### config.mk
export PLATFORM = asap7
export DESIGN_NAME = uart_rx
export DESIGN_NICKNAME = d
export VERILOG_FILES = /design/src/rtl/uart_rx.sv
export SDC_FILE = /design/constraint.sdc
export NUM_CORES = 1
export LEC_CHECK = 0
export ABC_AREA = 1
export BUFFER_PORTS_ARGS = -buffer_cell BUFx2_ASAP7_75t_R
export CAP_MARGIN = 20
export CORE_MARGIN = 3
export CORE_UTILIZATION = 35
export CORNER = BC
export DETAILED_ROUTE_END_ITERATION = 8
export SYNTH_ARGS = -nofsm -noshare
export SYNTH_HDL_FRONTEND = slang
export SYNTH_SLANG_ARGS = --single-unit
### constraint.sdc
# times in ps, capacitances in fF
create_clock -name i_clk -period 250 [get_ports i_clk]
set_input_delay 25 -clock i_clk [delete_from_list [all_inputs] [get_ports i_clk]]
set_output_delay 25 -clock i_clk [all_outputs]
set_load 5 [all_outputs]
### src/rtl/uart_rx.sv
// 8N1 UART receiver with 2-flop input synchronizer, show-ahead receive FIFO and sticky error flags.
// Define UART_RX_PARITY_EN for 8E1 framing with an added o_parity_err flag.
module uart_rx #(
  parameter int CLKS_PER_BIT = 434,
  parameter int FIFO_DEPTH   = 4
) (
  input  logic       i_clk,
  input  logic       i_rst_n,
  input  logic       i_rx_serial,
  input  logic       i_rd,
  input  logic       i_clr_err,
  output logic [7:0] o_data,
  output logic       o_rx_ready,
  output logic       o_rx_DV,
  output logic       o_frame_err,
  output logic       o_overrun
`ifdef UART_RX_PARITY_EN
  ,
  output logic       o_parity_err
`endif
);

  localparam int CW = $clog2(CLKS_PER_BIT);
  localparam int AW = $clog2(FIFO_DEPTH);
  localparam logic [CW-1:0] HALF_END = CW'(CLKS_PER_BIT / 2 - 1);
  localparam logic [CW-1:0] BIT_END  = CW'(CLKS_PER_BIT - 1);
  localparam logic [AW:0]   FULL_CNT = (AW + 1)'(FIFO_DEPTH);

  localparam logic [2:0] IDLE   = 3'd0;
  localparam logic [2:0] START  = 3'd1;
  localparam logic [2:0] DATA   = 3'd2;
  localparam logic [2:0] STOP   = 3'd3;
  localparam logic [2:0] BREAK  = 3'd4;
  localparam logic [2:0] PARITY = 3'd5;

  logic          rx_p0, rx_p1, rx_s;
  logic [2:0]    state;
  logic [CW-1:0] clk_cnt;
  logic [2:0]    bit_idx;
  logic [7:0]    shift_q;
  logic          bit_end, half_end, stop_smp, push_req, frame_set;
  logic          vld_p1;
  logic [7:0]    data_p1;
  logic [7:0]    mem [FIFO_DEPTH];
  logic [AW-1:0] wr_ptr, rd_ptr;
  logic [AW:0]   count;
  logic          pop, push, ovr_set;
  logic          frame_q, overrun_q;

  // Stage p0/p1: metastability synchronizer, idles high
  always_ff @(posedge i_clk or negedge i_rst_n) begin
    if (!i_rst_n) begin
      rx_p0 <= 1'b1;
      rx_p1 <= 1'b1;
    end else begin
      rx_p0 <= i_rx_serial;
      rx_p1 <= rx_p0;
    end
  end
  assign rx_s = rx_p1;

  assign bit_end   = (clk_cnt == BIT_END);
  assign half_end  = (clk_cnt == HALF_END);
  assign stop_smp  = (state == STOP) && bit_end;
  assign frame_set = stop_smp && !rx_s;

`ifdef UART_RX_PARITY_EN
  logic par_q, par_bad, par_set, parity_q;
  assign par_bad  = par_q != (^shift_q);
  assign par_set  = stop_smp && par_bad;
  assign push_req = stop_smp && rx_s && !par_bad;
`else
  assign push_req = stop_smp && rx_s;
`endif

  always_ff @(posedge i_clk or negedge i_rst_n) begin
    if (!i_rst_n) begin
      state   <= IDLE;
      clk_cnt <= '0;
      bit_idx <= '0;
      vld_p1  <= 1'b0;
    end else begin
      vld_p1 <= push_req;
      case (state)
        IDLE: begin
          clk_cnt <= '0;
          if (!rx_s) state <= START;
        end
        START: begin
          if (half_end) begin
            clk_cnt <= '0;
            bit_idx <= '0;
            state   <= rx_s ? IDLE : DATA;
          end else begin
            clk_cnt <= clk_cnt + 1'b1;
          end
        end
        DATA: begin
          if (bit_end) begin
            clk_cnt <= '0;
            bit_idx <= bit_idx + 1'b1;
`ifdef UART_RX_PARITY_EN
            if (bit_idx == 3'd7) state <= PARITY;
`else
            if (bit_idx == 3'd7) state <= STOP;
`endif
          end else begin
            clk_cnt <= clk_cnt + 1'b1;
          end
        end
        PARITY: begin
          if (bit_end) begin
            clk_cnt <= '0;
            state   <= STOP;
          end else begin
            clk_cnt <= clk_cnt + 1'b1;
          end
        end
        STOP: begin
          if (bit_end) begin
            clk_cnt <= '0;
            state   <= rx_s ? IDLE : BREAK;
          end else begin
            clk_cnt <= clk_cnt + 1'b1;
          end
        end
        BREAK: begin
          clk_cnt <= '0;
          if (rx_s) state <= IDLE;
        end
        default: state <= IDLE;
      endcase
    end
  end

  // Stage p1: assembled byte travels with vld_p1 into the FIFO
  always_ff @(posedge i_clk) begin
    if ((state == DATA) && bit_end) shift_q[bit_idx] <= rx_s;
`ifdef UART_RX_PARITY_EN
    if ((state == PARITY) && bit_end) par_q <= rx_s;
`endif
    if (push_req) data_p1 <= shift_q;
  end

  // Pop is resolved before push, so a full FIFO read in the push cycle still accepts the byte
  assign pop     = i_rd && (count != '0);
  assign push    = vld_p1 && ((count != FULL_CNT) || pop);
  assign ovr_set = vld_p1 && !push;

  always_ff @(posedge i_clk or negedge i_rst_n) begin
    if (!i_rst_n) begin
      wr_ptr <= '0;
      rd_ptr <= '0;
      count  <= '0;
    end else begin
      if (push) wr_ptr <= wr_ptr + 1'b1;
      if (pop)  rd_ptr <= rd_ptr + 1'b1;
      case ({push, pop})
        2'b10:   count <= count + 1'b1;
        2'b01:   count <= count - 1'b1;
        default: count <= count;
      endcase
    end
  end

  always_ff @(posedge i_clk) begin
    if (push) mem[wr_ptr] <= data_p1;
  end

  always_ff @(posedge i_clk or negedge i_rst_n) begin
    if (!i_rst_n) begin
      frame_q   <= 1'b0;
      overrun_q <= 1'b0;
    end else begin
      frame_q   <= frame_set | (frame_q & ~i_clr_err);
      overrun_q <= ovr_set | (overrun_q & ~i_clr_err);
    end
  end

`ifdef UART_RX_PARITY_EN
  always_ff @(posedge i_clk or negedge i_rst_n) begin
    if (!i_rst_n) parity_q <= 1'b0;
    else          parity_q <= par_set | (parity_q & ~i_clr_err);
  end
  assign o_parity_err = parity_q;
`endif

  assign o_rx_ready  = (count != '0);
  assign o_data      = o_rx_ready ? mem[rd_ptr] : 8'h00;
  assign o_rx_DV     = push;
  assign o_frame_err = frame_q;
  assign o_overrun   = overrun_q;

endmodule

### asap7_excerpts/config.mk
# Some lines of asap7/config.mk
# A value set with ?= is a default, which the design's own settings replace.
export DONT_USE_CELLS          = *x1p*_ASAP7* *xp*_ASAP7*
export DONT_USE_CELLS          += SDF* ICG*
export IO_PLACER_H             ?= M4
export IO_PLACER_V             ?= M5
export MIN_ROUTING_LAYER       ?= M2
export MIN_CLK_ROUTING_LAYER   ?= M4
export MAX_ROUTING_LAYER       ?= M7
### asap7_excerpts/tech.lef
# Some lines of asap7/lef/asap7_tech_1x_201209.lef
LAYER M2
  TYPE ROUTING ;
  DIRECTION HORIZONTAL ;
  WIDTH 0.018 ;
  PITCH 0.045 0.036 ;
END M2
LAYER M3
  TYPE ROUTING ;
  DIRECTION VERTICAL ;
  PITCH 0.036 ;
  WIDTH 0.018 ;
END M3
LAYER M4
  TYPE ROUTING ;
  DIRECTION HORIZONTAL ;
  PITCH 0.048 ;
  WIDTH 0.024 ;
END M4
LAYER M5
  TYPE ROUTING ;
  DIRECTION VERTICAL ;
  PITCH 0.048 ;
  WIDTH 0.024 ;
END M5
LAYER M6
  TYPE ROUTING ;
  DIRECTION HORIZONTAL ;
  PITCH 0.064 ;
  WIDTH 0.032 ;
END M6
LAYER M7
  TYPE ROUTING ;
  DIRECTION VERTICAL ;
  PITCH 0.064 ;
  WIDTH 0.032 ;
  TYPE ROUTING ;
  DIRECTION VERTICAL ;
END M7
# Some lines of asap7/lef/asap7sc7p5t_28_R_1x_220121a.lef
SITE asap7sc7p5t
  CLASS CORE ;
  SIZE 0.054 BY 0.270 ;
END asap7sc7p5t
### asap7_excerpts/setRC.tcl
# Some lines of asap7/setRC.tcl
# Resistance in kohm and capacitance in fF, per um of wire. Final timing uses extracted values instead.
set_layer_rc -layer M2 -resistance 4.62311E-02 -capacitance 1.84542E-01
set_layer_rc -layer M3 -resistance 3.63251E-02 -capacitance 1.53955E-01
set_layer_rc -layer M4 -resistance 2.03083E-02 -capacitance 1.89434E-01
set_layer_rc -layer M5 -resistance 1.93005E-02 -capacitance 1.71593E-01
set_layer_rc -layer M6 -resistance 1.18619E-02 -capacitance 1.76146E-01
set_layer_rc -layer M7 -resistance 1.25311E-02 -capacitance 1.47030E-01
set_wire_rc -signal -resistance 3.23151E-02 -capacitance 1.73323E-01
set_wire_rc -clock -resistance 5.13971E-02 -capacitance 1.44549E-01
### asap7_excerpts/cells.lib
/* Parts of the Liberty data used for synthesis and timing (excerpt, values as in the source).
   Cells: for some kinds of gate, the type with the most instances after synthesis of run 1. It also
   covers part of the worst setup path after synthesis of run 1. Delay tables are given for some
   arcs of that path. Of an arc's conditions, only those that set its delay on the path are kept.
   Units and nominal conditions, the same in each file, are given once. Other cells, attributes and
   tables are omitted. */
/* asap7/lib/NLDM/asap7sc7p5t_AO_RVT_FF_nldm_211120.lib.gz */
library (asap7sc7p5t_AO_RVT_FF_nldm_211120) {
  delay_model : table_lookup;
  capacitive_load_unit (1,ff);
  leakage_power_unit : "1pW";
  time_unit : "1ps";
  voltage_unit : "1V";
  nom_temperature : 0;
  nom_voltage : 0.77;
  operating_conditions (PVT_0P77V_0C) {
    process : 1;
    temperature : 0;
    voltage : 0.77;
  }
  lu_table_template (delay_template_7x7_x1) {
    variable_1 : input_net_transition;
    variable_2 : total_output_net_capacitance;
  }
  cell (AO21x1_ASAP7_75t_R) {
    area : 0.08748;
    leakage_power () {
      value : 82.0151;
    }
    pin (Y) {
      direction : output;
      function : "(A1 * A2) + (B)";
    }
    pin (A1) {
      direction : input;
      capacitance : 0.620008;
    }
    pin (A2) {
      direction : input;
      capacitance : 0.634173;
    }
    pin (B) {
      direction : input;
      capacitance : 0.634463;
    }
  }
  cell (AO21x2_ASAP7_75t_R) {
    area : 0.10206;
    pin (Y) {
      direction : output;
      function : "(A1 * A2) + (B)";
      timing () {
        related_pin : "B";
        timing_sense : positive_unate;
        timing_type : combinational;
        when : "(!A1 * A2)";
        cell_fall (delay_template_7x7_x1) {
          index_1 ("5, 10, 20, 40, 80, 160, 320");
          index_2 ("1.44, 2.88, 5.76, 11.52, 23.04, 46.08, 92.16");
          values ( \
            "18.1785, 20.662, 24.7912, 32.0245, 45.6313, 72.3767, 125.708", \
            "19.3055, 21.7976, 25.9234, 33.1678, 46.769, 73.5159, 126.852", \
            "21.5549, 24.0298, 28.1465, 35.3374, 48.9402, 75.6825, 129.015", \
            "25.3365, 27.9075, 32.0717, 39.3803, 53.0092, 79.7705, 133.095", \
            "30.9682, 33.6506, 37.9979, 45.4387, 59.1884, 86.004, 139.345", \
            "39.6962, 42.5885, 47.068, 54.7201, 68.611, 95.5175, 148.943", \
            "52.7352, 55.9266, 61.0743, 69.0658, 83.0827, 109.917, 163.409" \
          );
        }
      }
    }
    pin (A1) {
      direction : input;
      capacitance : 0.619635;
    }
    pin (A2) {
      direction : input;
      capacitance : 0.635558;
    }
    pin (B) {
      direction : input;
      capacitance : 0.635811;
    }
  }
}
/* asap7/lib/NLDM/asap7sc7p5t_INVBUF_RVT_FF_nldm_220122.lib.gz */
library (asap7sc7p5t_INVBUF_RVT_FF_nldm_211120) {
  cell (INVx1_ASAP7_75t_R) {
    area : 0.04374;
    leakage_power () {
      value : 32.6162;
    }
    pin (Y) {
      direction : output;
      function : "!A";
    }
    pin (A) {
      direction : input;
      capacitance : 0.683716;
    }
  }
}
/* asap7/lib/NLDM/asap7sc7p5t_SIMPLE_RVT_FF_nldm_211120.lib.gz */
library (asap7sc7p5t_SIMPLE_RVT_FF_nldm_250407) {
  lu_table_template (delay_template_7x7) {
    variable_1 : input_net_transition;
    variable_2 : total_output_net_capacitance;
  }
  cell (NAND2x2_ASAP7_75t_R) {
    area : 0.1458;
    pin (Y) {
      direction : output;
      function : "(!A) + (!B)";
      timing () {
        related_pin : "A";
        timing_sense : negative_unate;
        timing_type : combinational;
        cell_rise (delay_template_7x7) {
          index_1 ("5, 10, 20, 40, 80, 160, 320");
          index_2 ("1.44, 2.88, 5.76, 11.52, 23.04, 46.08, 92.16");
          values ( \
            "7.70223, 9.71987, 13.6363, 21.3366, 36.6264, 67.135, 128.084", \
            "9.34862, 11.3785, 15.3199, 23.0438, 38.3531, 68.8662, 129.848", \
            "12.2252, 14.6549, 18.7669, 26.515, 41.8539, 72.3806, 133.367", \
            "16.3774, 19.5022, 24.8643, 33.517, 48.88, 79.4439, 140.475", \
            "22.4811, 26.5498, 33.5988, 44.9362, 62.9085, 93.5507, 154.657", \
            "31.7285, 37.1278, 46.3945, 61.2255, 84.9883, 121.485, 183.076", \
            "46.8582, 53.7978, 65.5195, 85.1937, 116.415, 164.683, 238.864" \
          );
        }
      }
    }
    pin (A) {
      direction : input;
      capacitance : 2.09909;
    }
    pin (B) {
      direction : input;
      capacitance : 2.22176;
    }
  }
  cell (NOR2x1_ASAP7_75t_R) {
    area : 0.08748;
    cell_leakage_power : 45.8729;
    leakage_power () {
      value : 45.8729;
    }
    pin (Y) {
      direction : output;
      function : "(!A * !B)";
    }
    pin (A) {
      direction : input;
      capacitance : 1.08944;
    }
    pin (B) {
      direction : input;
      capacitance : 1.10419;
    }
  }
}
/* asap7/lib/NLDM/asap7sc7p5t_SEQ_RVT_FF_nldm_220123.lib */
library (asap7sc7p5t_SEQ_RVT_FF_nldm_220123) {
  lu_table_template (delay_template_7x7) {
    variable_1 : input_net_transition;
    variable_2 : total_output_net_capacitance;
  }
  cell (DFFASRHQNx1_ASAP7_75t_R) {
    area : 0.37908;
    pin (QN) {
      direction : output;
      function : "IQN";
      timing () {
        related_pin : "CLK";
        timing_sense : non_unate;
        timing_type : rising_edge;
        cell_fall (delay_template_7x7) {
          index_1 ("5, 10, 20, 40, 80, 160, 320");
          index_2 ("0.72, 1.44, 2.88, 5.76, 11.52, 23.04, 46.08");
          values ( \
            "36.5224, 40.4407, 46.7566, 56.3899, 71.9257, 99.6584, 153.253", \
            "38.0546, 41.9779, 48.2945, 57.9249, 73.4601, 101.169, 154.744", \
            "40.8568, 44.7739, 51.0991, 60.73, 76.2625, 103.966, 157.508", \
            "45.0069, 48.9207, 55.2367, 64.8754, 80.4174, 108.155, 161.747", \
            "50.5199, 54.4289, 60.7485, 70.3828, 85.9414, 113.695, 167.257", \
            "57.7569, 61.6462, 67.9493, 77.5765, 93.1119, 120.851, 174.49", \
            "66.8251, 70.6945, 76.9778, 86.5942, 102.135, 129.85, 183.41" \
          );
        }
      }
    }
    pin (CLK) {
      direction : input;
      capacitance : 0.503152;
    }
    pin (D) {
      direction : input;
      capacitance : 0.623429;
    }
    pin (RESETN) {
      direction : input;
      capacitance : 0.802909;
    }
    pin (SETN) {
      direction : input;
      capacitance : 1.16446;
    }
    ff (IQN,IQNN) {
      clear : "!SETN";
      clocked_on : "CLK";
      next_state : "!D";
      preset : "!RESETN";
    }
  }
}
; Use of the excerpt's cells after synthesis of run 1
[synth_cell_usage]
columns = cell, count, total_area_um2
row1 = AO21x1, 60, 5.249
row2 = NOR2x1, 58, 5.074
row3 = INVx1, 51, 2.231
row4 = DFFASRHQNx1, 27, 10.235
row5 = AO21x2, 8, 0.816
row6 = NAND2x2, 4, 0.583
row7 = other types (25), 214, 33.330
row8 = all cells, 422, 57.518

; Worst setup path after synthesis of run 1, arc by arc
; No wires, ideal clock.
[synth_path_start]
path_kind = reg-to-reg
launch_clock_arrival_ps = 0.0
[synth_arcs]
columns = cell, arc, edge_in_out, input_transition_ps, fanout, load_fF, arc_delay_ps
row1 = DFFASRHQNx1, CLK to QN, rise to fall, 0.0, 3, 4.21, 49.7
row2 = NAND2x2, A to Y, fall to rise, 33.1, 4, 6.00, 23.1
row3 = NOR2x2, A to Y, rise to fall, 28.1, 2, 2.66, 14.1
row4 = NOR2x2, B to Y, fall to rise, 15.6, 7, 11.78, 23.0
row5 = NAND2x2, B to Y, rise to fall, 39.9, 3, 5.44, 17.0
row6 = NOR2x2, B to Y, fall to rise, 22.5, 7, 7.96, 20.1
row7 = BUFx6f, A to Y, rise to rise, 30.0, 10, 7.28, 19.5
row8 = NOR2x1, B to Y, rise to fall, 11.3, 1, 0.64, 7.1
row9 = AO21x2, B to Y, fall to fall, 10.6, 1, 0.62, 18.0
[synth_capture]
arrival_time_ps = 191.6
required_ps = 242.9
slack_ps = 51.3

==> impl_metrics.py, run 1 <==
metrics = {
    "drt": {
        "antenna_left": 0,
        "wl_m4_um": 58,
        "drt_iter0_markers": 31,
        "vias_per_cell": 6.00,
        "vias": 3398,
        "m2_length_um": 394,
        "route.m3.wl_um": 444,
        "route.detailed.drc": 0,
        "wl_per_cell_um": 1.63,
        "dr.pass1.iters": 4,
        "drt_wl_total_um": 920,
    },
    "synthesis": {
        "synth-seq-area-share_pct": 42.1,
        "async_reset_ff_share_pct": 36.0,
        "synth_cells": 422,
        "synth_area_leaders": "DFFHQNx1, DFFASRHQNx1, AO21x1",
        "ys_ff_latch": 75,
        "synth-main-ff-cell": "DFFHQNx1",
        "yosysMostFrequentCell": "AO21x1",
        "yosysTopAreaCell": "DFFHQNx1",
        "synth.cell_area_um2": 57.5,
        "synth_commonest_cells": "AO21x1, NOR2x1, INVx1",
        "yosysWarnings": 1,
        "synth_top_area_share_pct": 24.3,
        "synthDistinctLibCells": 31,
        "avgSynthCellArea_um2": 0.136,
    },
    "power": {
        "combPwrFrac_pct": 35.5,
        "sw_frac_of_total_pct": 36.8,
        "power.switching_mw": 0.448,
        "power_frac_seq_pct": 36.6,
        "pwr-share-clk_pct": 27.9,
        "ir_drop_v": 0.00403,
        "p_leak_nw": 36.0,
        "p_per_area_nw_per_um2": 19200,
        "p_int_mw": 0.770,
    },
    "cts": {
        "cts_made_buffers": 9,
        "htreeDepth": 3,
        "cts-root-buf": "BUFx4",
        "path_clk_slew_ps": 20,
        "tritoncts": "built",
        "cts_buffer_depth": 2,
        "cts_setup_buffers": 0,
        "cts-resized-gates": 0,
        "hold_buffers": 7,
        "cts.sinks": 75,
        "clk_latency_ps": 49,
    },
    "timing": {
        "min_period_ps": 230,
        "drv_slew": 0,
        "setup_viol": 0,
        "fin_crit_sh_pct": 92.2,
        "timing.setup.tns_ps": 0,
        "fmax_mhz": 4340,
        "worst_clock_skew_ps": 3.35,
        "slew_headroom_pct": 74.7,
        "worst_hold_slack_ps": 5.68,
        "grt_setup_unrepaired": "false",
        "finalHoldViolCount": 0,
        "tightest_slew_ps": 81.1,
    },
    "grt": {
        "grt_pass1_vias": 3204,
        "track_usage_pct": 3.28,
        "grt_start_max_net_pins": 22,
        "grt_pass1_wl_mm": 1.55,
        "grt-ovfl-total": 0,
    },
    "placed_design": {
        "port_buffers": 16,
        "gp_congestion": 0.518,
        "dp_hpwl_um": 666,
    },
    "floorplan": {
        "die_w_um": 18.8,
        "die_h_um": 18.8,
        "start_util_pct": 36.3,
        "coreArea_um2": 158,
        "dieArea_um2": 354,
        "io_pins": 17,
        "core.rowCount": 46,
    },
    "min_path": {
        "hp-class": "in2async",
    },
    "layout": {
        "antenna_cells": 0,
        "fillers": 765,
        "fin_util_pct": 40.0,
        "fin_nets": 475,
        "layout-drive-gt1-share_pct": 19.8,
        "syn_to_final_growth_pct": 10.1,
    },
    "setup_path": {
        "r2r_start": "clk_cnt[0]",
        "endpoint_kind": "output port",
        "cp.arrival_ps": 205,
        "reg2reg_depth": 7,
        "cp-startpoint": "rd_ptr[1]",
        "rrSetupSlack_ps": 42,
        "critPathRequiredTime_ps": 225,
        "crit_type": "reg2out",
        "critPathCapture": "o_data[6]",
        "worstPathMaxFanout": 16,
        "start_kind": "register",
        "r2r-end": "clk_cnt[1]",
    },
    "outcome": {
        "outcome": "finished clean",
    },
    "job": {
        "drv_cap": 0,
    },
}
-- state kept, by name, summed over array words and instances (netlist names) --
register and cells:
o_overrun 1, data_p1 8, wr_ptr 2, rx_p1 1
bit_idx 3, state 3, rd_ptr 2, vld_p1 1
rx_p0 1, mem 32, clk_cnt 9, shift_q 8
count 3, o_frame_err 1
-- metal layers --
metal  vias to the layer above  track usage [%]  share of wire (%)
M1                        1420                -                  -
M2                        1856             7.13                 43
M3                         102             6.36                 48
M4                          20             1.37                6.3
M5                           0             1.04                2.5
M6                           0                0                  0
M7                           -                0                  0
-- per-stage QoR --
stage | setup WS (ps) | cell area, µm² | power (mW) | instances
floorplan | 51.3 | 58.7 | 0.814 | 448
global placement | 45.5 | 60.7 | 0.898 | 544
detailed placement | 41.0 | 60.7 | 0.901 | 544
CTS | 15.5 | 63.3 | 1.23 | 566
global route | 6.31 | 63.3 | 1.26 | 566
finish | 19.5 | 63.3 | 1.22 | 566
-- cells by family (layout without fill, tap and decap cells) --
family	after synthesis	after routing	share of synthesized area (%)
other	1	27	0.0760
and+or+nand+nor	143	143	25.2
AOI/OAI and AO/OA	120	120	21.0
DFF	75	75	42.1
xor gates and xnor gates	13	13	3.62
buffers and inverters	70	96	7.93
-- worst max-delay path, stage by stage, from the launching register on --
cell,delay (ps)
DFFASRHQNx1,45
INVx1,36
AO21x1,27
AO21x1,17
AOI21x1,9
BUFx2,21
-- power by group through the flow --
stage               Sequential (mW)  Combinational [mW]  Clock [mW]
floorplan                     0.457               0.357           0
global placement              0.461               0.437           0
detailed placement            0.461               0.439           0
CTS                           0.446               0.442       0.345
global route                  0.446               0.457       0.358
finish                        0.445               0.433       0.340
-- area by class of cell --
type | count | area [µm²] | area share, %
Multi-Input combinational cell | 276 | 28.7 | 45.3
Clock buffer | 10 | 1.36 | 2.14
Timing Repair Buffer | 28 | 2.11 | 3.34
Tap cell | 92 | 2.68 | 4.24
Clock inverter | 5 | 0.729 | 1.15
Sequential cell | 75 | 24.2 | 38.3
Tie cell | 27 | 1.18 | 1.86
Inverter | 53 | 2.36 | 3.73
-- placed cells by master, fill, tap and decap left out, drive strengths merged --
master	instances
NOR2	65
AOI21	11
NAND2	46
DFFASRHQN	27
NOR3	4
OR4	5
AO22	1
TIEHI	27
DFFHQN	48
OA21	9
AO21	68
BUF	38
AND3	2
INV	57
XOR2	12
XNOR2	1
AND2	7
AOI22	2
NAND3	12
AO32	1
OAI21	28
OR3	2
CKINVDC	1
-- worst min-delay path by stage --
stage | from | to | slack [ps] | cells after the start
after floorplan | i_rst_n | rx_p0 | -0.8 | 0
after global placement | i_rx_serial | rx_p0 | 26 | 1
after detailed placement | i_rx_serial | rx_p0 | 26 | 1
after CTS | i_clr_err | o_frame_err | 4 | 4
after global routing | i_clr_err | o_frame_err | 4 | 4
final | i_rst_n | clk_cnt[5] | 6 | 3
(Power assumes the default switching activity.)
==> inputs of run 2 (changes only) <==
--- a/config.mk
+++ b/config.mk
@@ -8,8 +8,9 @@
 export ABC_AREA = 1
 export BUFFER_PORTS_ARGS = -buffer_cell BUFx2_ASAP7_75t_R
 export CAP_MARGIN = 20
+export CORE_ASPECT_RATIO = 1.4
 export CORE_MARGIN = 3
-export CORE_UTILIZATION = 35
+export CORE_UTILIZATION = 40
 export CORNER = BC
 export DETAILED_ROUTE_END_ITERATION = 8
 export SYNTH_ARGS = -nofsm -noshare
==> impl_metrics.py, run 2 (same netlist as run 1, synthesis figures left out) <==
metrics = {
    "timing": {
        "grt_setup_unrepaired": "false",
        "worst_clock_skew_ps": 2.89,
        "fin_crit_sh_pct": 93.8,
        "min_period_ps": 235,
        "setup_viol": 0,
        "finalHoldViolCount": 0,
        "slew_headroom_pct": 70.7,
        "drv_slew": 0,
        "timing.setup.tns_ps": 0,
        "tightest_slew_ps": 93.8,
        "fmax_mhz": 4260,
    },
    "setup_path": {
        "r2r-end": "clk_cnt[2]",
        "start_kind": "register",
        "worstPathMaxFanout": 16,
        "critPathRequiredTime_ps": 225,
        "r2r_start": "clk_cnt[0]",
        "cp.arrival_ps": 210,
        "endpoint_kind": "output port",
        "crit_type": "reg2out",
        "rrSetupSlack_ps": 41,
        "reg2reg_depth": 7,
    },
    "layout": {
        "largest_reg_flops": 32,
        "layout_common_cells": "AO21x1, NOR2x1, INVx1",
        "layout-drive-gt1-share_pct": 19.8,
        "antenna_cells": 0,
        "postLayoutCellArea_um2": 63.8,
        "fin_nets": 474,
        "final_cells": 576,
        "final_common_cell": "AO21x1",
        "reg_top3": "mem: 32 flops, clk_cnt: 9 flops",
        "syn_to_final_growth_pct": 11.0,
        "top_register": "mem",
    },
    "drt": {
        "wl_m4_um": 49,
        "wl_per_cell_um": 1.61,
        "drt_iter0_markers": 43,
        "drt_wl_total_um": 928,
        "m2_length_um": 378,
        "route.detailed.drc": 0,
        "route.m3.wl_um": 479,
        "dr.pass1.iters": 2,
        "vias": 3356,
        "vias_per_cell": 5.83,
        "antenna_left": 0,
    },
    "grt": {
        "grt_pass1_wl_mm": 1.53,
        "grt-ovfl-total": 0,
        "track_usage_pct": 3.56,
        "grt_pass1_vias": 3177,
        "grt_start_max_net_pins": 28,
    },
    "floorplan": {
        "core.rowCount": 51,
        "start_util_pct": 41.4,
        "die_h_um": 20.2,
        "io_pins": 17,
        "dieArea_um2": 326,
        "coreArea_um2": 139,
        "die_w_um": 16.1,
    },
    "cts": {
        "clk_latency_ps": 48,
        "cts.sinks": 75,
        "path_clk_slew_ps": 19,
        "htreeDepth": 3,
        "cts-resized-gates": 0,
        "tritoncts": "built",
        "cts_made_buffers": 9,
        "cts-root-buf": "BUFx4",
        "cts_buffer_depth": 2,
    },
    "placed_design": {
        "dpl.cell_count": 554,
        "port_buffers": 16,
        "gp_congestion": 0.526,
        "placedInstanceArea_um2": 61.0,
        "dp_hpwl_um": 682,
    },
    "min_path": {
        "hold_depth": 4,
        "hp-class": "in2reg",
        "min_to": "o_frame_err",
        "worstHoldStart": "i_clr_err",
    },
    "power": {
        "p_total_mw": 1.25,
        "p_per_area_nw_per_um2": 19700,
        "p_leak_nw": 36.2,
        "ir_drop_v": 0.00696,
    },
    "job": {
        "drv_cap": 0,
    },
    "outcome": {
        "outcome": "finished clean",
    },
}
-- run 2: cell types whose count changed in the layout (fill, tap and decap cells not counted), sizes merged --
cell / before / now
BUF: 38 / 39
INV: 57 / 56
-- run 2: critical path, cell delays in order, from the launching register on --
cell         delay, ps
DFFASRHQNx1         45
INVx1               36
AO21x1              28
AO21x1              18
AOI21x1             10
BUFx2               21
-- run 2: where the power goes --
group	internal [mW]	switching, mW	leakage, nW
Sequential	0.426	0.0188	9.24
Combinational	0.187	0.247	25.1
Clock	0.190	0.185	1.82
-- run 2: metrics by stage --
step	utilization [%]	hold slack [ps]	setup WS, ps
3_5_place_dp	43.9	26.2	39.8
2_1_floorplan	-	-0.792	51.3
6_report	45.9	5.42	15.4
5_1_grt	45.9	4.00	5.72
3_3_place_gp	43.9	26.2	41.8
4_1_cts	45.9	0.220	13.1
-- run 2: worst max path at each step --
stage | startpoint | end | slack, ps | depth (start not counted)
2_1_floorplan | count[0] | mem[3][5] | 51 | 8
3_3_place_gp | state[2] | data_p1[5] | 42 | 6
3_5_place_dp | state[2] | data_p1[0] | 40 | 6
4_1_cts | rd_ptr[1] | o_data[6] | 13 | 5
5_1_grt | rd_ptr[1] | o_data[6] | 6 | 5
6_report | rd_ptr[1] | o_data[6] | 15 | 5
-- run 2: layer usage --
| metal | track usage, % | part of all wire, % | vias up |
|---|---|---|---|
| M1 | - | - | 1419 |
| M2 | 7.32 | 41 | 1828 |
| M3 | 7.43 | 52 | 88 |
| M4 | 1.43 | 5.3 | 21 |
| M5 | 1.01 | 2.3 | 0 |
| M6 | 0 | 0 | 0 |
| M7 | 0 | 0 | - |
-- run 2: final cells by class --
| type | instances | area [µm²] |
|---|---|---|
| fillers | 700 | 75.2 |
| multi-input cells | 276 | 28.7 |
| flip-flops and latches | 75 | 24.2 |
| well taps | 102 | 2.97 |
| inverters | 53 | 2.36 |
| repair buffers | 27 | 2.04 |
| clock buffers | 12 | 1.71 |
| tie cells | 27 | 1.18 |
| clock inverters | 4 | 0.656 |
-- run 2: what timing repair did --
item	4_1_cts	5_1_grt
setup buffers	0	0
hold endpoints to repair	28	3
hold buffers	5	1
